`config.mk`:
```
export PLATFORM = asap7
export DESIGN_NAME = multi_header_comparer
export DESIGN_NICKNAME = d
export VERILOG_FILES = /design/src/rtl/multi_header_comparer_pkg.sv /design/src/rtl/multi_header_comparer_header_lane.sv /design/src/rtl/multi_header_comparer.sv
export SDC_FILE = /design/constraint.sdc
export NUM_CORES = 1
export LEC_CHECK = 0
export BUFFER_PORTS_ARGS = -buffer_cell BUFx2_ASAP7_75t_R
export CAP_MARGIN = 20
export CORE_UTILIZATION = 30
export CORNER = TC
export DETAILED_ROUTE_END_ITERATION = 16
export GPL_TIMING_DRIVEN = 0
export PLACE_DENSITY = 0.49
export SLEW_MARGIN = 40
export SYNTH_ARGS = -nofsm -noshare
export SYNTH_HDL_FRONTEND = slang
export SYNTH_SLANG_ARGS = --single-unit
```
`constraint.sdc`:
```
# times in ps, capacitances in fF
create_clock -name clock -period 270 [get_ports clock]
set_input_delay 0 -clock clock [delete_from_list [all_inputs] [get_ports clock]]
set_output_delay 0 -clock clock [all_outputs]
set_load 10 [all_outputs]
```
`src/rtl/multi_header_comparer_pkg.sv`:
```
// Shared definitions for the multi-reference header comparer: state
// encoding, default byte width, wildcard byte and reference byte selection.
package comparer_pkg;

    typedef enum logic [1:0] {
        ST_IDLE    = 2'd0,
        ST_PENDING = 2'd1,
        ST_RESOLVE = 2'd2,
        ST_REJECT  = 2'd3
    } state_t;

    localparam int DEFAULT_B = 8;
    localparam logic [7:0] WILDCARD_BYTE = 8'h3F;

    // Upper bounds for the generic reference-byte selector below.
    localparam int MAX_B        = 32;
    localparam int MAX_REF_BITS = 4096;

    // Byte i of entry k from the packed reference vector. Entry 0 is the
    // leftmost string and byte 0 (first received) is the most significant.
    function automatic logic [MAX_B-1:0] ref_byte(
        input logic [MAX_REF_BITS-1:0] refs,
        input int n,
        input int l,
        input int b,
        input int k,
        input int i
    );
        logic [MAX_REF_BITS-1:0] shifted;
        logic [MAX_B-1:0]        r;
        int                      lsb;
        lsb     = ((n - 1 - k) * l + (l - 1 - i)) * b;
        shifted = refs >> lsb;
        r       = shifted[MAX_B-1:0];
        for (int j = 0; j < MAX_B; j++) begin
            if (j >= b) r[j] = 1'b0;
        end
        return r;
    endfunction

endpackage

```
`src/rtl/multi_header_comparer_header_lane.sv`:
```
// One reference entry of the header comparer: keeps the entry's alive bit
// and compares the incoming byte against the entry's byte at the current
// position. With MULTI_HEADER_COMPARER_WILDCARD_EN defined, a reference
// byte of '?' matches any data byte.
module header_lane
    import comparer_pkg::*;
#(
    parameter int B = DEFAULT_B,
    parameter int L = 6,
    parameter int N = 4,
    parameter int K = 0,
    parameter logic [N*L*B-1:0] REFS = '0,
    localparam int CW = $clog2(L + 1)
) (
    input  logic          clock,
    input  logic          reset_n,
    input  logic          restart,
    input  logic          step,
    input  logic [B-1:0]  data,
    input  logic [CW-1:0] index,
    output logic          alive,
    output logic          hit
);

    logic [B-1:0] ref_bytes [L];
    logic [B-1:0] cur_ref;
    logic         byte_eq;

    for (genvar i = 0; i < L; i++) begin : g_ref
        assign ref_bytes[i] = B'(ref_byte(MAX_REF_BITS'(REFS), N, L, B, K, i));
    end

    // Reference byte at the current position; positions past the header
    // never produce a hit.
    always_comb begin
        cur_ref = '0;
        for (int i = 0; i < L; i++) begin
            if (index == CW'(i)) cur_ref = ref_bytes[i];
        end
    end

`ifdef MULTI_HEADER_COMPARER_WILDCARD_EN
    assign byte_eq = (cur_ref == B'(WILDCARD_BYTE)) || (data == cur_ref);
`else
    assign byte_eq = (data == cur_ref);
`endif

    assign hit = alive && (index < CW'(L)) && byte_eq;

    // Alive bit: armed by restart, cleared on the first mismatching byte.
    always_ff @(posedge clock) begin
        if (!reset_n) begin
            alive <= 1'b0;
        end else if (restart) begin
            alive <= 1'b1;
        end else if (step) begin
            alive <= hit;
        end
    end

endmodule

```
`src/rtl/multi_header_comparer.sv`:
```
// Streaming header comparer: matches received bytes against N reference
// headers in parallel, reporting early reject, full match, the lowest
// matching entry and the live candidate mask.
// Optional wildcard matching is enabled by MULTI_HEADER_COMPARER_WILDCARD_EN.
//
// state    | meaning
// ---------+---------------------------------------------------
// IDLE     | after reset, waiting for restart; load ignored
// PENDING  | comparing, one byte per load
// RESOLVE  | full header matched; sticky until restart/reset
// REJECT   | no candidate left; sticky until restart/reset
module multi_header_comparer
    import comparer_pkg::*;
#(
    parameter int B = DEFAULT_B,
    parameter int L = 6,
    parameter int N = 4,
    parameter logic [N*L*B-1:0] REFS = "$GPZDA$GPRMC$GPGGA$GPGSV",
    localparam int IW = (N > 1) ? $clog2(N) : 1,
    localparam int CW = $clog2(L + 1)
) (
    input  logic          clock,
    input  logic          reset_n,
    input  logic          restart,
    input  logic          load,
    input  logic [B-1:0]  data,
    output logic          busy,
    output logic          resolve,
    output logic          reject,
    output logic [IW-1:0] match_index,
    output logic [N-1:0]  match_mask,
    output logic [CW-1:0] byte_count
);

    state_t        state, state_next;
    logic          step;
    logic [N-1:0]  hit_mask;
    logic [IW-1:0] lowest_hit;
    logic [IW-1:0] index_q;
    logic          last_byte;

    assign step      = (state == ST_PENDING) && load && !restart;
    assign last_byte = (byte_count == CW'(L - 1));

    for (genvar k = 0; k < N; k++) begin : g_lane
        header_lane #(
            .B    (B),
            .L    (L),
            .N    (N),
            .K    (k),
            .REFS (REFS)
        ) u_lane (
            .clock   (clock),
            .reset_n (reset_n),
            .restart (restart),
            .step    (step),
            .data    (data),
            .index   (byte_count),
            .alive   (match_mask[k]),
            .hit     (hit_mask[k])
        );
    end

    // Lowest set bit of the surviving candidates after this byte.
    always_comb begin
        lowest_hit = '0;
        for (int k = N - 1; k >= 0; k--) begin
            if (hit_mask[k]) lowest_hit = IW'(k);
        end
    end

    // State register.
    always_ff @(posedge clock) begin
        if (!reset_n) state <= ST_IDLE;
        else          state <= state_next;
    end

    // Next-state logic; restart re-arms from any state and drops the byte.
    always_comb begin
        state_next = state;
        if (restart) begin
            state_next = ST_PENDING;
        end else if (step) begin
            if (hit_mask == '0)  state_next = ST_REJECT;
            else if (last_byte)  state_next = ST_RESOLVE;
            else                 state_next = ST_PENDING;
        end
    end

    // Byte counter and matched index; both frozen outside PENDING.
    always_ff @(posedge clock) begin
        if (!reset_n) begin
            byte_count <= '0;
            index_q    <= '0;
        end else if (restart) begin
            byte_count <= '0;
            index_q    <= '0;
        end else if (step) begin
            byte_count <= byte_count + CW'(1);
            if (last_byte && hit_mask != '0) index_q <= lowest_hit;
        end
    end

    // Outputs decoded from state.
    always_comb begin
        busy        = (state == ST_PENDING);
        resolve     = (state == ST_RESOLVE);
        reject      = (state == ST_REJECT);
        match_index = (state == ST_RESOLVE) ? index_q : '0;
    end

endmodule

```
==> results.txt <==
For the total number of yosys warnings, the log shows 1. The H-tree depth reported by CTS is 1, and the cell area after technology mapping is 16.7 um2. The tools report the global router's overall resource usage as 5.24%.

In the synthesized netlist the dominant register cell turns out to be DFFHQNx1. The synthesized netlist devotes 32.9% of its cell area to compound gates. The worst-case IR drop observed on VDD is 0.900 mV. TritonCTS built the clock tree. The tools report the count of mapped cells out of synthesis as 147. Across the run, the number of max-cap violations was 0.

For the filler cell count, the log shows 296. In this run the power density over the cells is 5920 nW/um2. The final route contains 1380 vias. The total global routing overflow is 0. The flow ran to the end, but the final reports show violations. The first global-routing pass estimated 603 um of wire.

The share of the Yosys chip area taken by registers is 19.2%. For the worst setup path, the data required time is 306 ps. Register-to-register path setup slack: -34 ps. In this run the remaining antenna-violating nets after routing total 0. Entering global routing, the biggest net connects 11 pins. The library cell used most frequently in the layout, excluding fill and tap cells, is BUFx2. In the final routing, the length of wire on M2 measures 157 um. The leakage power was 21.1 nW; the maximum clock path buffer count was 2. The later pin in the worst-skew pair is clocked with a latency of 40 ps.

The adder-cell share of the synthesized area came out at 0%. The die is 9.47 um tall. The core region is 53.9 um2. For this run, the top clock speed supported by timing is 3.29 GHz.

The count of cells along the worst hold path is 3, and the final-report setup violation count is 7. Summed over all nets, wire length on M4 after detailed routing comes to 25 um. The switching share of total power works out to 32.7%. The combinational family with the most area after synthesis was compound AO/OA/AOI/OAI gates.

Async set-reset flop share out of synthesis: 0%. The worst path in the final design needs a cycle of 304 ps, including I/O delays and setup. The via density per instance was 5.90. Measured against its own limit, the worst slew margin works out to 81.8%. In this run, synthesis produced a sequential element count of 11. After detailed routing, the average wire length per cell comes to 1.58 um. The post-layout net count is 193.

The checks that failed: negative setup slack. The x dimension of the die came out at 9.47 um. The worst path uses 113% of the clock period. The fraction of layout instances using a drive strength above 1 works out to 53.9%. Max-slew violation total from the final report: 0. The M3 layer wire length in the routed design is 175 um.

Setup repair after global routing could not meet its margin everywhere. The startpoint identified for the worst hold timing path is reset_n. By area the synthesized netlist is led by DFFHQNx1, AND2x2, AND3x1. Summing all placed instances gives a cell area of 20.0 um2. The number of global-route vias before repair was 1363.

The startpoint identified for the worst register-to-register timing path is byte_count[2]$_SDFFE_PP0P_. The worst-case reg-to-reg path depth was 7; the post-synthesis share of cell area spent on and, or, nand and nor gates was 30.0%. 0 antenna diodes ended up in the layout. The root buffer cell was BUFx2. Total count of hold-check failures in the final report: 0.

Of the total power, registers draw 40.4%. The number of nets in the synthesized netlist is 159. The area used by sequential logic in the layout is 3.22 um2. In this run the critical register-to-register path is captured at index_q[0]$_SDFFE_PP0P_.

The floorplan has 27 rows. After routing the design area is 21.4 um2. The worst hold path terminates at g_lane[3].u_lane.alive$_SDFFE_PN0P_. The logs give -33.8 ps for the worst path setup slack after routing and 34 for the number of distinct library cell variants in the gate-level netlist after synthesis. For the footprint of the multi-input gates, the log shows 11.8 um2. After clock tree synthesis, the clock-pin slew on the worst setup and hold paths is 21 ps. Clock tree synthesis found a total of 11 sinks. In the layout the commonest cells are BUFx2, INVx1, AND3x1.

Between clock sinks in the finished design, the worst skew comes to 3.18 ps. The startpoint class of the critical path is a flop. The biggest area contributor in the post-synthesis netlist is DFFHQNx1. Once detailed placement completed, the half-perimeter wirelength came to 298 um.

For the worst setup path, the data arrival time is 340 ps. The first TritonRoute pass finished after 3 iterations. The cell count after placement was 222; the maximum fanout along the worst path was 10. Of the total power, the clock network draws 24.2%.

The first routing iteration left 28 violations. The area share of the leading cell type in the synthesized netlist was 19.2%; the routability-driven placement congestion ratio was 0.489. For this design the total switching power over the nets is 0.0000414 W. Summing the areas of all xor and xnor instances in the mapped netlist gives 5.84% of the synthesized area. The critical path is of the reg -> reg type. Area of the die: 89.7 um2. The average size of a mapped cell works out to 0.114 um2. For the pin with the worst max-slew slack, the measured transition is 58.2 ps.

In this run the count of I/O pins placed on the die edge is 24. The count of buffers added on input and output ports is 21. The run gives 0 as the DRC violations left. The count of cells in the finished layout, fillers not included, comes to 234. The tools report the power share of the combinational group as 35.4%. The initial utilization of the core area, before any placement, comes to 31.0%. In this run the worst hold path is classified as in -> reg. For this block, the routed nets add up to 370 um of wire. The area added between synthesis and finish is 27.6%. The tools report the sort of element at the end of the critical path as a flop.

The internal power of the cells totals 0.0000851 W. Buffers inserted during clock tree synthesis total 3.
logic make-up (layout without fill, tap and decap cells):
family,Yosys count,in the layout
simple gates,54,54
compound gates,46,46
xor+xnor,6,6
buf+inv,30,63
flops,11,11
registers in the layout (all words and copies together), names as in the netlist:
register	flops
g_lane.u_lane.alive	4
byte_count	3
index_q	2
state	2
cell usage after synthesis, types with 2 or more instances:
library cell	count
AND2x2	14
AND3x1	12
AND4x1	5
AO21x1	11
AO21x2	2
AO221x1	3
AO33x2	2
AOI211x1	2
BUFx2	5
BUFx3	4
DFFHQNx1	11
INVx1	16
INVx3	2
NAND2x1	4
NAND3x1	2
NOR2x1	10
OA211x2	9
OA21x2	10
OR2x2	2
OR3x1	4
XNOR2x2	4
metrics by stage:
step / setup TNS (ps) / hold WS, ps / power (W) / worst slack [ps] / util, %
floorplan: -115 / 3.09 / 0.0000867 / -30.0 / -
global placement: -190 / 29.6 / 0.0000952 / -43.6 / 37.1
detailed placement: -198 / 29.8 / 0.0000955 / -45.1 / 37.1
CTS: -130 / 1.80 / 0.000127 / -32.5 / 39.6
global route: -175 / 1.96 / 0.000130 / -37.8 / 39.6
finish: -141 / 2.13 / 0.000126 / -33.8 / 39.6
power groups by stage:
stage / logic, W / registers [W] / clock network, W
5_1_grt: 0.0000466 / 0.0000511 / 0.0000325
4_1_cts: 0.0000450 / 0.0000511 / 0.0000308
6_report: 0.0000448 / 0.0000511 / 0.0000306
3_5_place_dp: 0.0000427 / 0.0000529 / 0
2_1_floorplan: 0.0000341 / 0.0000526 / 0
3_3_place_gp: 0.0000423 / 0.0000529 / 0
worst max-delay path: stages (launching register included):
cell	delay, ps
DFFHQNx2	78
BUFx6f	31
AND3x1	17
AO33x2	45
OA21x2	31
OA211x2	39
OA211x2	32
AO21x2	24
worst max-delay path by stage:
stage                                    start                      end  slack (ps)  depth (start not counted)
floorplan           byte_count[2]$_SDFFE_PP0P_  index_q[0]$_SDFFE_PP0P_         -30                          7
detailed placement  byte_count[2]$_SDFFE_PP0P_  index_q[1]$_SDFFE_PP0P_         -45                          7
finish              byte_count[2]$_SDFFE_PP0P_  index_q[0]$_SDFFE_PP0P_         -34                          7
global route        byte_count[0]$_SDFFE_PP0P_  index_q[0]$_SDFFE_PP0P_         -38                          8
CTS                 byte_count[2]$_SDFFE_PP0P_  index_q[1]$_SDFFE_PP0P_         -32                          7
global placement    byte_count[2]$_SDFFE_PP0P_  index_q[1]$_SDFFE_PP0P_         -44                          7
area by class of cell:
class | count | area share [%]
inverter | 19 | 4.44
buffer | 11 | 5.60
sequential | 11 | 15.1
multi-input combinational | 106 | 55.3
timing repair buffer | 29 | 10.9
tap | 54 | 7.37
clock buffer | 4 | 1.37
per-layer routing:
metal  track usage [%]  vias up  share of wire (%)
M2                11.1      745                 42
M1                   -      579                  -
M5                2.03        0                3.0
M7                   0        -                  0
M3                10.7       49                 47
M6                   0        0                  0
M4                1.53        7                6.8
what timing repair did:
item,CTS,global route
resized for setup,6,1
setup buffers,6,0
endpoints found under the setup margin,8,7
endpoints found under the hold margin,5,0
hold buffers,2,0
pin swaps,4,4
(Power assumes the default switching activity.)
